`config.mk`:
```
export PLATFORM = asap7
export DESIGN_NAME = fv_cmt_monitor_flat
export DESIGN_NICKNAME = d
export VERILOG_FILES = /design/src/rtl/fv_cmt_pkg.sv /design/src/rtl/fv_cmt_monitor_if.sv /design/src/rtl/fv_popcount.sv /design/src/rtl/fv_cmt_monitor.sv /design/src/flat_wrapper.sv
export SDC_FILE = /design/constraint.sdc
export NUM_CORES = 1
export LEC_CHECK = 0
export ABC_AREA = 1
export BUFFER_PORTS_ARGS = -buffer_cell BUFx4_ASAP7_75t_R
export CAP_MARGIN = 25
export CORE_MARGIN = 2.5
export CORE_UTILIZATION = 60
export CORNER = TC
export DETAILED_ROUTE_END_ITERATION = 16
export GPL_TIMING_DRIVEN = 0
export PLACE_DENSITY = 0.84
export SLEW_MARGIN = 20
export SYNTH_ARGS = -nofsm -noshare
export SYNTH_HDL_FRONTEND = slang
export SYNTH_HIERARCHICAL = 1
export SYNTH_MINIMUM_KEEP_SIZE = 0
export SYNTH_SLANG_ARGS = --single-unit
```
`constraint.sdc`:
```
# times in ps, capacitances in fF
create_clock -name clk -period 450 [get_ports clk]
set_clock_uncertainty 10 [all_clocks]
set_input_delay 22.5 -clock clk [delete_from_list [all_inputs] [get_ports clk]]
set_output_delay 22.5 -clock clk [all_outputs]
set_load 0.5 [all_outputs]
```
`src/rtl/fv_cmt_pkg.sv`:
```
// -----------------------------------------------------------------------------
// fv_cmt_pkg
// Shared definitions for the commit-throughput monitor: default parameter
// values, the monitor FSM state encoding and the sticky error-flag bundle.
// No ports (package).
// -----------------------------------------------------------------------------
package fv_cmt_pkg;

  localparam int FV_CMT_NUM_LANES   = 2;
  localparam int FV_CMT_CNT_W       = 32;
  localparam int FV_CMT_MAX_LATENCY = 16;
  localparam int FV_CMT_WARMUP      = 64;
  localparam int FV_CMT_STALL_LIMIT = 256;
  localparam int FV_CMT_MODE        = 0;
  localparam int FV_CMT_STALL_W     = 16;

  typedef enum logic [1:0] {
    ST_IDLE   = 2'd0,
    ST_WARMUP = 2'd1,
    ST_RUN    = 2'd2,
    ST_FAIL   = 2'd3
  } fv_cmt_state_t;

  typedef struct packed {
    logic latency;
    logic stall;
    logic overflow;
  } fv_cmt_err_t;

endpackage

```
`src/rtl/fv_cmt_monitor_if.sv`:
```
// -----------------------------------------------------------------------------
// fv_cmt_monitor_if
// Bundles the monitor's control inputs, commit strobes and status outputs.
//   master : the pipeline/environment side (drives enable, clear, commit,
//            EX_kill; observes counters, state and error flags)
//   slave  : the monitor side (fv_cmt_monitor)
// Parameters NUM_LANES and CNT_W must match the monitor instance.
// -----------------------------------------------------------------------------
interface fv_cmt_monitor_if
  import fv_cmt_pkg::*;
#(
  parameter int NUM_LANES = FV_CMT_NUM_LANES,
  parameter int CNT_W     = FV_CMT_CNT_W
);

  logic                      enable;
  logic                      clear;
  logic [NUM_LANES:1]        commit;
  logic                      EX_kill;
  logic [CNT_W-1:0]          clock_counter;
  logic [CNT_W-1:0]          num_committed;
  logic [FV_CMT_STALL_W-1:0] stall_count;
  fv_cmt_state_t             state;
  logic                      err_latency;
  logic                      err_stall;
  logic                      err_overflow;
  logic                      fail;

  modport master (
    output enable, clear, commit, EX_kill,
    input  clock_counter, num_committed, stall_count, state,
           err_latency, err_stall, err_overflow, fail
  );

  modport slave (
    input  enable, clear, commit, EX_kill,
    output clock_counter, num_committed, stall_count, state,
           err_latency, err_stall, err_overflow, fail
  );

endinterface

```
`src/rtl/fv_popcount.sv`:
```
// -----------------------------------------------------------------------------
// fv_popcount
// Counts the set bits of the per-lane commit strobe vector.
//   i_vec   [NUM_LANES:1]           commit strobes
//   o_count [$clog2(NUM_LANES+1)]   number of strobes set
// -----------------------------------------------------------------------------
module fv_popcount #(
  parameter  int NUM_LANES = 2,
  localparam int OUT_W     = $clog2(NUM_LANES + 1)
) (
  input  logic [NUM_LANES:1] i_vec,
  output logic [OUT_W-1:0]   o_count
);

  always_comb begin
    // NOTE: every always_comb output gets a default first so no path leaves it
    // unassigned, which would otherwise infer a latch.
    o_count = '0;
    for (int i = 1; i <= NUM_LANES; i++) begin
      o_count = o_count + OUT_W'(i_vec[i]);
    end
  end

endmodule

```
`src/rtl/fv_cmt_monitor.sv`:
```
// -----------------------------------------------------------------------------
// fv_cmt_monitor
// Commit-throughput monitor. After enable it counts active cycles and
// committed instructions, flags a latency failure when the cycle count exceeds
// num_committed*MAX_LATENCY + WARMUP, optionally (MODE=1) flags runs of
// STALL_LIMIT non-committing cycles, and flags counter saturation.
//   clk    sole clock, rising edge
//   reset  synchronous active-high reset
//   bus    fv_cmt_monitor_if.slave: enable, clear, commit, EX_kill in;
//          clock_counter, num_committed, stall_count, state, err_* and fail out
// -----------------------------------------------------------------------------
module fv_cmt_monitor
  import fv_cmt_pkg::*;
#(
  parameter int NUM_LANES   = FV_CMT_NUM_LANES,
  parameter int CNT_W       = FV_CMT_CNT_W,
  parameter int MAX_LATENCY = FV_CMT_MAX_LATENCY,
  parameter int WARMUP      = FV_CMT_WARMUP,
  parameter int STALL_LIMIT = FV_CMT_STALL_LIMIT,
  parameter int MODE        = FV_CMT_MODE
) (
  input logic             clk,
  input logic             reset,
  fv_cmt_monitor_if.slave bus
);

  localparam int PC_W  = $clog2(NUM_LANES + 1);
  localparam int PRD_W = 2 * CNT_W;
  // One extra bit so product + WARMUP can never wrap.
  localparam int SUM_W = PRD_W + 1;
  localparam int SW    = FV_CMT_STALL_W;

  localparam logic [CNT_W-1:0] CNT_MAX   = '1;
  localparam logic [SW-1:0]    STALL_MAX = '1;
  localparam logic [PRD_W-1:0] LAT_EXT   = PRD_W'(MAX_LATENCY);
  localparam logic [SUM_W-1:0] WARM_EXT  = SUM_W'(WARMUP);
  localparam logic [31:0]      LIMIT_EXT = 32'(STALL_LIMIT);

  fv_cmt_state_t    r_state;
  fv_cmt_state_t    w_state_nxt;
  logic [CNT_W-1:0] r_clock_counter;
  logic [CNT_W-1:0] r_num_committed;
  logic [SW-1:0]    r_stall_count;
  logic [SW-1:0]    w_stall_nxt;
  fv_cmt_err_t      r_err;
  fv_cmt_err_t      w_err_nxt;

  logic [PC_W-1:0]  w_pop;
  logic [CNT_W:0]   w_cc_sum;
  logic [CNT_W:0]   w_nc_sum;
  logic [PRD_W-1:0] w_product;
  logic [SUM_W-1:0] w_budget;
  logic [SUM_W-1:0] w_cc_ext;
  logic             w_active;
  logic             w_in_run;
  logic             w_sat;
  logic             w_frozen;
  logic             w_any_commit;
  logic             w_warm_done;
  logic             w_latency_viol;

  fv_popcount #(.NUM_LANES(NUM_LANES)) u_popcount (
    .i_vec  (bus.commit),
    .o_count(w_pop)
  );

  assign w_active     = (r_state == ST_WARMUP) || (r_state == ST_RUN);
  assign w_in_run     = (r_state == ST_RUN);
  assign w_any_commit = |bus.commit;

  // Saturating adds: the carry-out bit selects all-ones.
  assign w_cc_sum = {1'b0, r_clock_counter} + (CNT_W + 1)'(1);
  assign w_nc_sum = {1'b0, r_num_committed} + (CNT_W + 1)'(w_pop);

  // Once either counter pins at all-ones its value is meaningless for the
  // ratio and stall checks, so both stop evaluating.
  assign w_sat    = (r_clock_counter == CNT_MAX) || (r_num_committed == CNT_MAX);
  assign w_frozen = w_sat || r_err.overflow;

  assign w_product      = {{CNT_W{1'b0}}, r_num_committed} * LAT_EXT;
  assign w_budget       = {1'b0, w_product} + WARM_EXT;
  assign w_cc_ext       = {{(SUM_W - CNT_W){1'b0}}, r_clock_counter};
  assign w_latency_viol = (w_cc_ext > w_budget);
  assign w_warm_done    = (r_num_committed != '0) || (w_cc_ext >= WARM_EXT);

  always_comb begin
    w_state_nxt = r_state;
    case (r_state)
      ST_IDLE:   if (bus.enable) w_state_nxt = ST_WARMUP;
      ST_WARMUP: if (w_warm_done) w_state_nxt = ST_RUN;
      default:   w_state_nxt = r_state;
    endcase
    // Any registered error drives the FSM to FAIL from whatever state.
    if (r_err != '0) w_state_nxt = ST_FAIL;
  end

  always_comb begin
    w_stall_nxt = r_stall_count;
    if (MODE == 0) begin
      w_stall_nxt = '0;
    end else if (w_in_run && !w_frozen) begin
      // A commit alongside EX_kill still counts as a commit.
      if (w_any_commit) begin
        w_stall_nxt = '0;
      end else if (!bus.EX_kill && (r_stall_count != STALL_MAX)) begin
        w_stall_nxt = r_stall_count + SW'(1);
      end
    end
  end

  always_comb begin
    w_err_nxt = r_err;
    if (w_active && w_sat) w_err_nxt.overflow = 1'b1;
    if (w_in_run && !w_frozen) begin
      if (w_latency_viol) w_err_nxt.latency = 1'b1;
      if ((MODE == 1) && ({16'd0, r_stall_count} >= LIMIT_EXT)) w_err_nxt.stall = 1'b1;
    end
  end

  // NOTE: sequential state uses non-blocking assignments so every register
  // samples the pre-edge values, independent of statement order.
  always_ff @(posedge clk) begin
    if (reset || bus.clear) begin
      r_state         <= ST_IDLE;
      r_clock_counter <= '0;
      r_num_committed <= '0;
      r_stall_count   <= '0;
      r_err           <= '0;
    end else begin
      r_state <= w_state_nxt;
      // Commits outside WARMUP/RUN are ignored; counters hold in IDLE/FAIL.
      if (w_active) begin
        r_clock_counter <= w_cc_sum[CNT_W] ? CNT_MAX : w_cc_sum[CNT_W-1:0];
        r_num_committed <= w_nc_sum[CNT_W] ? CNT_MAX : w_nc_sum[CNT_W-1:0];
      end
      r_stall_count <= w_stall_nxt;
      r_err         <= w_err_nxt;
    end
  end

  assign bus.state         = r_state;
  assign bus.clock_counter = r_clock_counter;
  assign bus.num_committed = r_num_committed;
  assign bus.stall_count   = r_stall_count;
  assign bus.err_latency   = r_err.latency;
  assign bus.err_stall     = r_err.stall;
  assign bus.err_overflow  = r_err.overflow;
  assign bus.fail          = |r_err;

endmodule

```
`src/flat_wrapper.sv`:
```
// flat-port wrapper written by rule: the top's interface ports become plain ports
module fv_cmt_monitor_flat import fv_cmt_pkg::*;
#(
  parameter int NUM_LANES   = FV_CMT_NUM_LANES,
  parameter int CNT_W       = FV_CMT_CNT_W,
  parameter int MAX_LATENCY = FV_CMT_MAX_LATENCY,
  parameter int WARMUP      = FV_CMT_WARMUP,
  parameter int STALL_LIMIT = FV_CMT_STALL_LIMIT,
  parameter int MODE        = FV_CMT_MODE
)
  (clk, reset, bus_enable, bus_clear, bus_commit, bus_EX_kill, bus_clock_counter, bus_num_committed, bus_stall_count, bus_state, bus_err_latency, bus_err_stall, bus_err_overflow, bus_fail);
  fv_cmt_monitor_if #(.NUM_LANES(NUM_LANES), .CNT_W(CNT_W)) bus_i ();
  input logic clk;
  input logic reset;
  input wire logic [$bits(bus_i.enable)-1:0] bus_enable;
  input wire logic [$bits(bus_i.clear)-1:0] bus_clear;
  input wire logic [$bits(bus_i.commit)-1:0] bus_commit;
  input wire logic [$bits(bus_i.EX_kill)-1:0] bus_EX_kill;
  output wire logic [$bits(bus_i.clock_counter)-1:0] bus_clock_counter;
  output wire logic [$bits(bus_i.num_committed)-1:0] bus_num_committed;
  output wire logic [$bits(bus_i.stall_count)-1:0] bus_stall_count;
  output wire logic [$bits(bus_i.state)-1:0] bus_state;
  output wire logic [$bits(bus_i.err_latency)-1:0] bus_err_latency;
  output wire logic [$bits(bus_i.err_stall)-1:0] bus_err_stall;
  output wire logic [$bits(bus_i.err_overflow)-1:0] bus_err_overflow;
  output wire logic [$bits(bus_i.fail)-1:0] bus_fail;
  assign bus_i.enable = bus_enable;
  assign bus_i.clear = bus_clear;
  assign bus_i.commit = bus_commit;
  assign bus_i.EX_kill = bus_EX_kill;
  assign bus_clock_counter = bus_i.clock_counter;
  assign bus_num_committed = bus_i.num_committed;
  assign bus_stall_count = bus_i.stall_count;
  assign bus_state = bus_i.state;
  assign bus_err_latency = bus_i.err_latency;
  assign bus_err_stall = bus_i.err_stall;
  assign bus_err_overflow = bus_i.err_overflow;
  assign bus_fail = bus_i.fail;
  fv_cmt_monitor #(.NUM_LANES(NUM_LANES), .CNT_W(CNT_W), .MAX_LATENCY(MAX_LATENCY), .WARMUP(WARMUP), .STALL_LIMIT(STALL_LIMIT), .MODE(MODE)) u_core (.clk(clk), .reset(reset), .bus(bus_i));
endmodule
```
### After elaboration in Yosys (flattened, before gate mapping)

Cells that the tools add are included.

| word-level totals | value |
|---|---|
| output and inout bits | 86 |
| logic and storage cells | 38 |
| register bits after elaboration | 68 |

| operators by class | value |
|---|---|
| equal/unequal tests | 6 |
| mux-type cells | 6 |
| order comparisons | 2 |
| reduce and logical (&&, ||, !) cells | 15 |
| $add $sub $neg | 4 |

Operator list:

| operator | number |
|---|---|
| > comparator 32 x 65 -> 1 bit | 1 |
| equality test 32 bit (second input constant) | 2 |
| two-way mux 32 bit | 2 |
| adder 36 x 7 -> 37 bit (second input constant) | 1 |
| adder 32 x 1 -> 33 bit (second input constant) | 1 |
| adder 32 x 2 -> 33 bit | 1 |
| >= comparator 32 x 7 -> 1 bit (second input constant) | 1 |
| nonzero test 32 bit | 1 |
| two-way mux 2 bit | 3 |
| inequality test 3 x 2 -> 1 bit (second input constant) | 2 |
| nonzero test 3 bit | 2 |
| logical OR 1 bit | 5 |
| case mux 2 bit (2 select lines) | 1 |
| AND reduction 3 bit | 1 |
| adder 1 x 1 -> 2 bit | 1 |
| equality test 2 x 1 -> 1 bit (second input constant) | 1 |
| equality test 2 bit (second input constant) | 1 |
| logical AND 1 bit | 2 |
| logical NOT 2 bit | 1 |
| AND reduction 2 bit | 1 |
| OR reduction 2 bit | 1 |
| logical NOT 1 bit | 1 |

### Depth between registers and ports, before layout

Gate-level depths: netlist of the first run.

| depth | value |
|---|---|
| depth in word-level cells | 6 |
| gate-level depth with buffers | 16 |
| gate-level depth less buffers | 15 |

### Modules after synthesis

The synthesis of the first run kept the hierarchy.

By module, submodules not included:

| module | times used | sequential area each (um^2) | cells each | area each (um^2) |
|---|---|---|---|---|
| fv_cmt_monitor | 1 | 19.829 | 809 | 90.877 |
| fv_popcount | 1 | 0.000 | 2 | 0.262 |

### Worst setup path before layout of the first run

No wires, ideal clock.

| timing | value |
|---|---|
| path kind | reg2reg |
| start | register u_core.r_num_committed[0], in the netlist u_core/bus.num_committed[0] |
| end | register u_core.r_num_committed[0], in the netlist u_core/bus.num_committed[0] |
| period minus slack after synthesis | 417.1 ps |
| path slack | 32.9 ps |
| data arrival time | 389.1 ps |
| cell stages (with the launch flop) | 13 |
| setup time | 18.0 ps |
| required time | 422.0 ps |
| cell sequence | DFFHQNx1 > INVx1 > AND2x2 > INVx1 > FAx1 > INVx1 > NOR2x1 > INVx1 > NOR2x1 > INVx1 > NOR2x1 > BUFx2 > OA21x2 |

| between the ends | value |
|---|---|
| longest elaborated chain between the ends | 2 |

Ends and longest elaborated chain:

| element | RTL line | source |
|---|---|---|
| from (decl) | fv_cmt_monitor.sv:42 | `logic [CNT_W-1:0] r_num_committed;` |
| from (signal assigned) | fv_cmt_monitor.sv:134 | `r_num_committed <= w_nc_sum[CNT_W] ? CNT_MAX : w_nc_sum[CNT_W-1:0];` |
| adder 32 x 2 -> 33 bit | fv_cmt_monitor.sv:73 | `assign w_nc_sum = {1'b0, r_num_committed} + (CNT_W + 1)'(w_pop);` |
| two-way mux 32 bit | fv_cmt_monitor.sv:134 |  |

Every way passes these cells.
A chain may end at the register's enable or synchronous reset.

### Final worst setup path of the first run

| timing | value |
|---|---|
| start | register u_core.r_num_committed[0], in the netlist u_core/bus.num_committed[0] |
| end | register u_core.r_num_committed[14], in the netlist u_core/bus.num_committed[14] |

Same word-level chain as after synthesis.

==> flow_summary.rst, run 1 <==
.. list-table::
   :header-rows: 1

   * - Metric
     - Value
   * - Diode count
     - 0
   * - Slowest stage delay, CP
     - 72 ps
   * - Worst voltage drop across the vdd grid
     - 1440 µV
   * - Height of the chip
     - 17.3 µm
   * - Synth Area per Inst
     - 0.112 µm²
   * - Cell Int Power
     - 236 µW
   * - Grt ovf
     - 0
   * - GR Util All Layers
     - 0.0944
   * - Sequential power share
     - 0.544
   * - Result of the run
     - complete, no violations
   * - Number of I/O port buffers
     - 74
   * - Sequential-to-total area share from yosys stat
     - 0.218
   * - Setup Crit Path Kind
     - reg -> reg
   * - Fraction of the core area covered by cells at the end of the flow
     - 0.712
   * - Largest delay contributor family on the critical path
     - buffers and inverters
   * - Combinational cell fraction of total power
     - 0.092
   * - Detailed Route Iter0 Violations
     - 90
   * - Ports placed on the boundary
     - 93
   * - DRC
     - 0
   * - Reported net switching power
     - 95.0 µW
   * - Combined flip-flop and latch cell area
     - 19.8 µm²
   * - Post-DR vias/cell
     - 7.19
   * - Area of the multi-input gates
     - 62.6 µm²
   * - Wire length per cell
     - 2.34 µm
   * - List of cells traversed by the critical path
     - INVx1 > AND2x2 > INVx1 > FAx1 > INVx1 > NOR2x2 > INVx2 > NOR2x1 > INVx1 > NOR2x1 > BUFx2 > OA21x2
   * - Switching share of power
     - 0.287
   * - Global-route wire length before repair
     - 3620 µm
   * - Slowest stage cell, crit path
     - DFFHQNx1_ASAP7_75t_R
   * - Required time worst endpoint
     - 493 ps
   * - Setup crit end kind
     - flop
   * - Ratio of cells with drive above 1 in the final layout
     - 0.330
   * - Syn. warnings
     - 34
   * - Standby leakage power
     - 113 nW
   * - Number of antenna-violating nets in the routed design
     - 0
   * - Crit path top cell by count
     - INVx1_ASAP7_75t_R
   * - Summed negative setup slack over all endpoints
     - 0 ps
   * - Hold WC Path Type
     - in -> reg
   * - Final HPWL from detailed placement
     - 1970 µm
   * - Count of buffer and inverter cells on the critical path
     - 6
   * - Achievable frequency
     - 2300 MHz
   * - Insertion delay to the later sink of the worst-skew pair
     - 65 ps
   * - Pwr/cell area
     - 3190 mW/mm²
   * - Number of buffers added by the clock tree synthesis step
     - 9
   * - Largest fanout on the critical path
     - 10
   * - Post-synthesis register bit count
     - 68
   * - Data arrival at the endpoint of the critical path
     - 479 ps
   * - Synthesized area
     - 91.1 µm²
   * - Sinks on Clock Net
     - 68
   * - Post-route insts no fill
     - 1007
   * - Clock share of power
     - 0.364
   * - Final setup margin
     - 14.8 ps
   * - Std cell rows
     - 44
   * - Predominant post-synthesis flop cell
     - DFFHQNx1_ASAP7_75t_R
   * - Via count of the routed design
     - 7239
   * - Worst slack at placement
     - -43.1 ps
   * - Layout Nets
     - 922
   * - RSZ-0062 raised after global routing
     - no
   * - Final period demand of the worst path
     - 435 ps
   * - Largest net degree at the start of global routing
     - 14
   * - Worst Tran Pin Value
     - 84.6 ps
   * - Chip Width
     - 17.3 µm
   * - Total routed wirelength
     - 2360 µm
   * - Fillers
     - 823
   * - Commonest non-fill, non-tap cells in the layout
     - 116 x NOR2x1_ASAP7_75t_R, 112 x INVx1_ASAP7_75t_R, 107 x NAND2x1_ASAP7_75t_R, 83 x BUFx4_ASAP7_75t_R
   * - Clock buffer depth
     - 2
   * - Fraction of registers with async set/reset
     - 0
   * - Number of endpoints with negative hold slack in the final report
     - 0
   * - Number of distinct library cells after synthesis
     - 33
   * - Die footprint
     - 300 µm²
   * - Clock tree from TritonCTS
     - built
   * - Total count of max-transition violations in the final report
     - 0
   * - Initial Utilization
     - 0.626
   * - Cell chosen for the clock root
     - BUFx4_ASAP7_75t_R
   * - Final weighted congestion in routability-driven placement
     - 0.582
   * - Number of iterations in the first detailed-routing pass
     - 3
   * - Max-capacitance violation count
     - 0
   * - Final setup violating endpoints
     - 0
   * - Vias in the first global route
     - 6800
   * - Most common cell after layout, fill and taps aside
     - NOR2x1_ASAP7_75t_R
   * - Clock-pin transition on the worst setup and hold timing paths
     - 25 ps
   * - Core box area
     - 146 µm²
   * - Max-Slew Margin vs Limit
     - 0.736
   * - Final critical-path share of the clock period
     - 0.967
   * - H-tree depth
     - 3
   * - Layout area overhead
     - 13.8%
   * - Count of mapped cells out of synthesis
     - 811
   * - Critical Path Source Type
     - flop
   * - Number of cells in the design after placement
     - 989
==> tightest hold or removal path: stages <==
cell	delay [ps]
BUFx2_ASAP7_75t_R	15
BUFx4_ASAP7_75t_R	24
NAND2x1_ASAP7_75t_R	11
AOI21x1_ASAP7_75t_R	9
OA21x2_ASAP7_75t_R	23
==> worst paths after layout <==
check             slack [ps]                      endpoint                        start  cells past startpoint
hold / removal            15           u_core/bus.state[0]                   bus_enable                      5
setup / recovery          15  u_core/bus.num_committed[14]  u_core/bus.num_committed[0]                     12
setup reg to reg          15  u_core/bus.num_committed[14]  u_core/bus.num_committed[0]                     12
hold reg to reg           53        u_core/bus.err_latency       u_core/bus.err_latency                      1
==> synth_stat cells, drive strengths merged (4+ instances only) <==
cell type	n	area, µm²
AND3	20	1.75
NAND3	26	4.30
BUF	46	3.53
AOI21	43	5.02
XOR2	51	8.21
OAI21	35	4.08
OR5	6	0.700
AND2	25	2.19
AO21	23	2.01
AND4	10	1.02
NOR2	123	11.1
DFFHQN	68	19.8
NAND2	110	9.80
OA21	68	6.94
OR4	7	0.714
AND5	4	0.467
INV	118	5.23
AOI221	7	1.43
NOR3	8	1.28
==> sequential cells by signal, summed over array words and instances, names as in the netlist <==
signal	cells
u_core/bus.num_committed	32
u_core/bus.err_latency	1
u_core/bus.err_overflow	1
u_core/bus.state	2
u_core/bus.clock_counter	32
==> through the flow <==
stage          cell area, µm²  hold slack [ps]  total power [mW]
2_1_floorplan            91.8             40.7             0.211
3_3_place_gp              102             53.1             0.217
3_5_place_dp              102             52.8             0.218
4_1_cts                   104             10.9             0.331
5_1_grt                   104             12.4             0.339
6_report                  104             14.9             0.331
==> layout make-up <==
class	count	area share
tap	88	0.0247
timing repair buffer	76	0.0743
sequential	68	0.191
clock buffer	9	0.00885
inverter	118	0.0506
multi-input combinational	578	0.603
tie	17	0.00717
buffer	46	0.0340
clock inverter	7	0.00604
==> logic make-up (layout without fill, tap and decap cells) <==
kind of cell	after synthesis	in the layout	share of synthesized area
buf+inv	164	256	0.0961
other cells	1	17	0.000480
flops	68	68	0.218
xor+xnor	51	51	0.0901
compound gates	181	181	0.221
fa+ha+maj	4	4	0.00656
simple gates	342	342	0.369
==> power groups by stage <==
stage	logic [mW]	clock network, mW	registers, mW
after floorplan	0.0230	0	0.188
after global placement	0.0292	0	0.188
after detailed placement	0.0295	0	0.188
after CTS	0.0299	0.121	0.180
after global routing	0.0320	0.127	0.180
final	0.0304	0.121	0.180
==> layer usage <==
layer | global-route usage | up-vias | routed length (µm)
M1 | - | 2779 | -
M2 | 0.189 | 3869 | 749
M6 | 0 | 0 | 0
M5 | 0.0298 | 0 | 100
M4 | 0.0365 | 89 | 324
M3 | 0.200 | 502 | 1190
M7 | 0 | - | 0
==> repair_timing <==
item	CTS	global route
hold buffers	1	0
endpoints found under the hold margin	1	0
cloned	0	0
gates resized for setup	1	1
setup buffers	1	0
setup endpoints to repair	24	10
pin swaps	1	0
Power figures use the tool's default switching activity.
==> run 2, diff against run 1 <==
- clock period: 450 -> 410 ps (I/O delays scaled with it)
==> run 2 against run 1 <==
Fmax rose by 6.5%. Core utilization rose by 3.6 points. Routed wire length rose by 6.5%. Clock-buffer cell count rose by 6.
==> flow_summary.rst, run 2 (synthesized netlist as in run 1, its figures left out) <==
.. list-table::
   :header-rows: 1

   * - Metric
     - Value
   * - Layout area overhead
     - 19.6%
   * - Final period demand of the worst path
     - 408 ps
   * - Start of the worst register-to-register path
     - u_core/bus.num_committed[7]
   * - Hold Worst Slack
     - 9.93 ps
   * - Worst setup path end
     - u_core/bus.err_latency
   * - Reg-to-reg setup timing slack
     - 2 ps
   * - Chip Width
     - 17.3 µm
   * - Max-Slew Margin vs Limit
     - 0.739
   * - Initial Utilization
     - 0.626
   * - Setup Crit Path Kind
     - reg -> reg
   * - Achievable frequency
     - 2450 MHz
   * - Ratio of cells with drive above 1 in the final layout
     - 0.380
   * - Clock tree from TritonCTS
     - built
   * - Slowest stage delay, CP
     - 73 ps
   * - Clock buffer depth
     - 2
   * - Sequential power share
     - 0.480
   * - Clock-pin transition on the worst setup and hold timing paths
     - 24 ps
   * - Reported net switching power
     - 98.3 µW
   * - Required time worst endpoint
     - 452 ps
   * - Sinks on Clock Net
     - 68
   * - Max-capacitance violation count
     - 0
   * - Number of cells in the design after placement
     - 989
   * - Post-route insts no fill
     - 1040
   * - Cell chosen for the clock root
     - BUFx4_ASAP7_75t_R
   * - Slowest stage cell, crit path
     - DFFHQNx1_ASAP7_75t_R
   * - Combined flip-flop and latch cell area
     - 19.9 µm²
   * - DRC
     - 0
   * - Height of the chip
     - 17.3 µm
   * - Number of antenna-violating nets in the routed design
     - 0
   * - Core box area
     - 146 µm²
   * - RSZ-0062 raised after global routing
     - yes
   * - Worst slack at placement
     - -65.9 ps
   * - H-tree depth
     - 3
   * - Insertion delay to the later sink of the worst-skew pair
     - 65 ps
   * - Cells on Worst Hold Path
     - 5
   * - Vias in the first global route
     - 6789
   * - Combinational cell fraction of total power
     - 0.084
   * - Commonest non-fill, non-tap cells in the layout
     - 112 x INVx1_ASAP7_75t_R, 107 x NOR2x1_ASAP7_75t_R, 99 x NAND2x1_ASAP7_75t_R, 83 x BUFx4_ASAP7_75t_R, 68 x OA21x2_ASAP7_75t_R
   * - Largest fanout on the critical path
     - 8
   * - Layout Nets
     - 955
   * - Ports placed on the boundary
     - 93
   * - Number of I/O port buffers
     - 74
   * - Number of buffers added by the clock tree synthesis step
     - 9
   * - Result of the run
     - complete, no violations
   * - Worst voltage drop across the vdd grid
     - 1650 µV
   * - Largest delay contributor family on the critical path
     - simple AND/OR/NAND/NOR gates
   * - List of cells traversed by the critical path
     - NOR2x1 > NAND2x1 > NOR2x2 > NAND2x2 > NOR2x1 > OR4x1 > NOR2x1 > INVx1 > NOR2x1 > NAND2x1 > NOR2x1 > OAI21x1 > AOI21x1
   * - Post-layout total power
     - 412 µW
   * - Switching share of power
     - 0.239
   * - Area of the multi-input gates
     - 64.0 µm²
   * - Total stage count of the critical path
     - 13
   * - Hold WC Path Type
     - in -> reg
   * - Largest net degree at the start of global routing
     - 12
   * - Cell Int Power
     - 314 µW
   * - Crit path from
     - u_core/bus.num_committed[7]
   * - Crit path top cell by count
     - NOR2x1_ASAP7_75t_R
   * - Setup crit end kind
     - flop
   * - Pwr/cell area
     - 3780 mW/mm²
   * - Final setup margin
     - 1.54 ps
   * - Die footprint
     - 300 µm²
   * - Summed negative setup slack over all endpoints
     - 0 ps
   * - Diode count
     - 0
   * - Total count of max-transition violations in the final report
     - 0
   * - Final setup violating endpoints
     - 0
   * - Fillers
     - 737
   * - Count of cells along the worst register-to-register path
     - 13
   * - Detailed Route Iter0 Violations
     - 105
   * - Post-DR vias/cell
     - 7.38
   * - Wire length per cell
     - 2.42 µm
   * - Final HPWL from detailed placement
     - 1990 µm
   * - Final weighted congestion in routability-driven placement
     - 0.584
   * - Worst Tran Pin Value
     - 83.7 ps
   * - Critical Path Source Type
     - flop
   * - Most common cell after layout, fill and taps aside
     - INVx1_ASAP7_75t_R
   * - Final critical-path share of the clock period
     - 0.996
   * - Grt ovf
     - 0
   * - Global-route wire length before repair
     - 3670 µm
   * - Number of iterations in the first detailed-routing pass
     - 4
   * - Count of buffer and inverter cells on the critical path
     - 1
   * - Standby leakage power
     - 123 nW
   * - Number of endpoints with negative hold slack in the final report
     - 0
   * - Via count of the routed design
     - 7679
   * - Std cell rows
     - 44
   * - Data arrival at the endpoint of the critical path
     - 450 ps
   * - GR Util All Layers
     - 0.0961
   * - Endpoint of the most critical register-to-register path
     - u_core/bus.err_latency
   * - Clock share of power
     - 0.436
   * - Total routed wirelength
     - 2510 µm
## run 2: worst min-delay path: cells and delay by family
| kind | cells | cell delay, ps |
|---|---|---|
| compound gates | 2 | 31 |
| simple gates | 1 | 11 |
| buf+inv | 2 | 39 |
## run 2: routing by layer
metal / up-vias / GRT usage / wire length, µm
M1: 2841 / - / -
M2: 4124 / 0.196 / 762
M3: 622 / 0.203 / 1280
M4: 92 / 0.0372 / 379
M5: 0 / 0.0278 / 94
M6: 0 / 0 / 0
M7: - / 0 / 0
## run 2: power by group through the flow
stage | Clock (mW) | Sequential (mW) | Combinational [mW]
floorplan | 0 | 0.206 | 0.0254
global route | 0.186 | 0.198 | 0.0358
global placement | 0 | 0.206 | 0.0323
detailed placement | 0 | 0.206 | 0.0326
CTS | 0.179 | 0.198 | 0.0328
finish | 0.180 | 0.198 | 0.0344
## run 2: final cells by class
cell class	count	share of cell area
buffer	46	0.0325
clock buffer	15	0.0199
clock inverter	1	0.000669
inverter	118	0.0481
multi-input combinational	578	0.587
sequential	68	0.183
tap	88	0.0235
tie	17	0.00682
timing repair buffer	109	0.0988
## run 2: stage by stage
step | utilization | cell area (µm²)
2_1_floorplan | - | 91.9
3_3_place_gp | 0.701 | 102
3_5_place_dp | 0.701 | 102
4_1_cts | 0.724 | 105
5_1_grt | 0.749 | 109
6_report | 0.749 | 109
## run 2: worst min path at each step
stage	from	end
after detailed placement	u_core/bus.err_overflow	u_core/bus.err_overflow
after global routing	bus_enable	u_core/bus.state[0]
after CTS	bus_enable	u_core/bus.state[0]
after floorplan	bus_enable	u_core/bus.state[0]
final	bus_enable	u_core/bus.state[0]
after global placement	u_core/bus.err_latency	u_core/bus.err_latency
## run 2: what timing repair did
action,in CTS,in global routing
pin swaps,4,12
endpoints found under the hold margin,1,0
hold buffers,1,0
setup buffers,8,26
resized for setup,6,23
gates cloned,0,0
endpoints found under the setup margin,25,3
==> run 3, diff against run 2 <==
==> constraint.sdc (replaced) <==
# times in ps, capacitances in fF
create_clock -name clk -period 410 [get_ports clk]
set_clock_uncertainty 10 [all_clocks]
set_input_delay 61.5 -clock clk [delete_from_list [all_inputs] [get_ports clk]]
set_output_delay 61.5 -clock clk [all_outputs]
set_load 0.5 [all_outputs]
==> run 3 against run 2 <==
Setup slack gained 0.62 ps. Design area is essentially flat. Global-route usage is the same. Critical path depth is the same. Register-to-register slack is essentially flat. Fmax grew 0.15%. Non-clock buffer count shrank 1. Critical endpoint unchanged. Largest cell class unchanged. Highest routed layer unchanged.
==> flow_summary.rst, run 3 (synthesized netlist as in run 1, its figures left out) <==
.. list-table::
   :header-rows: 1

   * - Metric
     - Value
   * - Die footprint
     - 300 µm²
   * - Global-route wire length before repair
     - 3670 µm
   * - Height of the chip
     - 17.3 µm
   * - Hold WC Path Type
     - in -> reg
   * - Clock-pin transition on the worst setup and hold timing paths
     - 24 ps
   * - Std cell rows
     - 44
   * - Wire length per cell
     - 2.42 µm
   * - Count of buffer and inverter cells on the critical path
     - 1
   * - DRC
     - 0
   * - Combined flip-flop and latch cell area
     - 19.9 µm²
   * - Total count of max-transition violations in the final report
     - 0
   * - Detailed Route Iter0 Violations
     - 111
   * - Clock tree from TritonCTS
     - built
   * - Cell chosen for the clock root
     - BUFx4_ASAP7_75t_R
   * - Worst Tran Pin Value
     - 86.3 ps
   * - Critical Path Source Type
     - flop
   * - Fraction of the core area covered by cells at the end of the flow
     - 0.748
   * - Layout Nets
     - 954
   * - Slowest stage cell, crit path
     - DFFHQNx1_ASAP7_75t_R
   * - Pwr/cell area
     - 3780 mW/mm²
   * - GR Util All Layers
     - 0.0961
   * - Largest fanout on the critical path
     - 8
   * - Result of the run
     - complete, no violations
   * - Standby leakage power
     - 123 nW
   * - Initial Utilization
     - 0.626
   * - Worst voltage drop across the vdd grid
     - 1650 µV
   * - Number of buffers added by the clock tree synthesis step
     - 9
   * - Most common cell after layout, fill and taps aside
     - INVx1_ASAP7_75t_R
   * - H-tree depth
     - 3
   * - Post-route insts no fill
     - 1039
   * - Core box area
     - 146 µm²
   * - Required time worst endpoint
     - 452 ps
   * - Number of antenna-violating nets in the routed design
     - 0
   * - Grt ovf
     - 0
   * - Largest delay contributor family on the critical path
     - simple AND/OR/NAND/NOR gates
   * - Total routed wirelength
     - 2520 µm
   * - Commonest non-fill, non-tap cells in the layout
     - 112 x INVx1_ASAP7_75t_R, 107 x NOR2x1_ASAP7_75t_R, 99 x NAND2x1_ASAP7_75t_R, 83 x BUFx4_ASAP7_75t_R, 68 x OA21x2_ASAP7_75t_R
   * - Max-Slew Margin vs Limit
     - 0.730
   * - Final setup violating endpoints
     - 0
   * - Wire length on M2
     - 762 µm
   * - Worst slack at placement
     - -82.5 ps
   * - Chip Width
     - 17.3 µm
   * - Largest net degree at the start of global routing
     - 12
   * - M4 wirelength from detailed routing
     - 374 µm
   * - Post-DR vias/cell
     - 7.45
   * - Routed length on M3
     - 1290 µm
   * - Via count of the routed design
     - 7743
   * - Layout area overhead
     - 19.6%
   * - Max-capacitance violation count
     - 0
   * - Number of endpoints with negative hold slack in the final report
     - 0
   * - List of cells traversed by the critical path
     - NOR2x1 > NAND2x1 > NOR2x2 > NAND2x2 > NOR2x1 > OR4x1 > NOR2x1 > INVx1 > NOR2x1 > NAND2x1 > NOR2x1 > OAI21x1 > AOI21x1
   * - RSZ-0062 raised after global routing
     - yes
   * - Final weighted congestion in routability-driven placement
     - 0.584
   * - Final critical-path share of the clock period
     - 0.995
   * - Area of the multi-input gates
     - 64.0 µm²
   * - Number of cells in the design after placement
     - 989
   * - Number of iterations in the first detailed-routing pass
     - 4
   * - Insertion delay to the later sink of the worst-skew pair
     - 65 ps
   * - Crit path top cell by count
     - NOR2x1_ASAP7_75t_R
   * - Final setup margin
     - 2.15 ps
   * - Diode count
     - 0
   * - Setup crit end kind
     - flop
   * - Fillers
     - 737
   * - Ratio of cells with drive above 1 in the final layout
     - 0.380
   * - Data arrival at the endpoint of the critical path
     - 449 ps
   * - Achievable frequency
     - 2450 MHz
   * - Final HPWL from detailed placement
     - 1990 µm
   * - Clock buffer depth
     - 2
   * - Number of buffers inserted by hold repair at cts
     - 0
   * - Vias in the first global route
     - 6789
   * - Setup Crit Path Kind
     - reg -> reg
   * - Number of I/O port buffers
     - 74
   * - Ports placed on the boundary
     - 93
   * - Sinks on Clock Net
     - 68
   * - Slowest stage delay, CP
     - 73 ps
   * - Final period demand of the worst path
     - 408 ps
==> run 3: where the power goes <==
part	switching, mW	internal (mW)
clock network	0.0773	0.102
logic	0.0197	0.0144
registers	0.00118	0.197
==> run 3: worst register-to-register path, stage delays in order, from the launching register on <==
cell	delay [ps]
DFFHQNx1_ASAP7_75t_R	73
NOR2x1_ASAP7_75t_R	36
NAND2x1_ASAP7_75t_R	33
NOR2x2_ASAP7_75t_R	34
NAND2x2_ASAP7_75t_R	34
NOR2x1_ASAP7_75t_R	28
OR4x1_ASAP7_75t_R	40
NOR2x1_ASAP7_75t_R	25
INVx1_ASAP7_75t_R	17
NOR2x1_ASAP7_75t_R	14
NAND2x1_ASAP7_75t_R	11
NOR2x1_ASAP7_75t_R	14
OAI21x1_ASAP7_75t_R	13
AOI21x1_ASAP7_75t_R	14
==> run 3: per-layer routing <==
metal | track usage | share of wire
M7 | 0 | 0
M6 | 0 | 0
M5 | 0.0278 | 0.037
M4 | 0.0372 | 0.15
M3 | 0.203 | 0.51
M2 | 0.196 | 0.30
==> run 3: final timing paths <==
path | from | to | slack (ps) | cells after the start
hold / removal | bus_enable | u_core/bus.state[0] | 35 | 4
setup / recovery | u_core/bus.num_committed[7] | u_core/bus.err_latency | 2 | 13
hold reg to reg | u_core/bus.err_overflow | u_core/bus.err_overflow | 54 | 1
setup reg to reg | u_core/bus.num_committed[7] | u_core/bus.err_latency | 2 | 13
==> run 3: cell type report <==
| cell class | instances | area share |
|---|---|---|
| Tie cell | 17 | 0.00682 |
| Clock buffer | 15 | 0.0199 |
| Inverter | 118 | 0.0482 |
| Multi-Input combinational cell | 578 | 0.588 |
| Timing Repair Buffer | 108 | 0.0982 |
| Tap cell | 88 | 0.0235 |
| Sequential cell | 68 | 0.183 |
| Clock inverter | 1 | 0.000669 |
| Buffer | 46 | 0.0325 |
==> run 3: stage by stage <==
step	setup TNS, ps	hold slack (ps)	instance area (µm²)	power (mW)
2_1_floorplan	0	48.8	91.9	0.232
3_3_place_gp	-1325	52.7	102	0.239
3_5_place_dp	-1677	53.7	102	0.239
4_1_cts	0	33.7	105	0.409
5_1_grt	-7.66	31.3	109	0.419
6_report	0	34.6	109	0.412
==> run 3: what timing repair did <==
item                                    4_1_cts  5_1_grt
endpoints found under the setup margin       25        3
pin swaps                                     4       12
resized for setup                             6       23
setup buffers                                 8       26
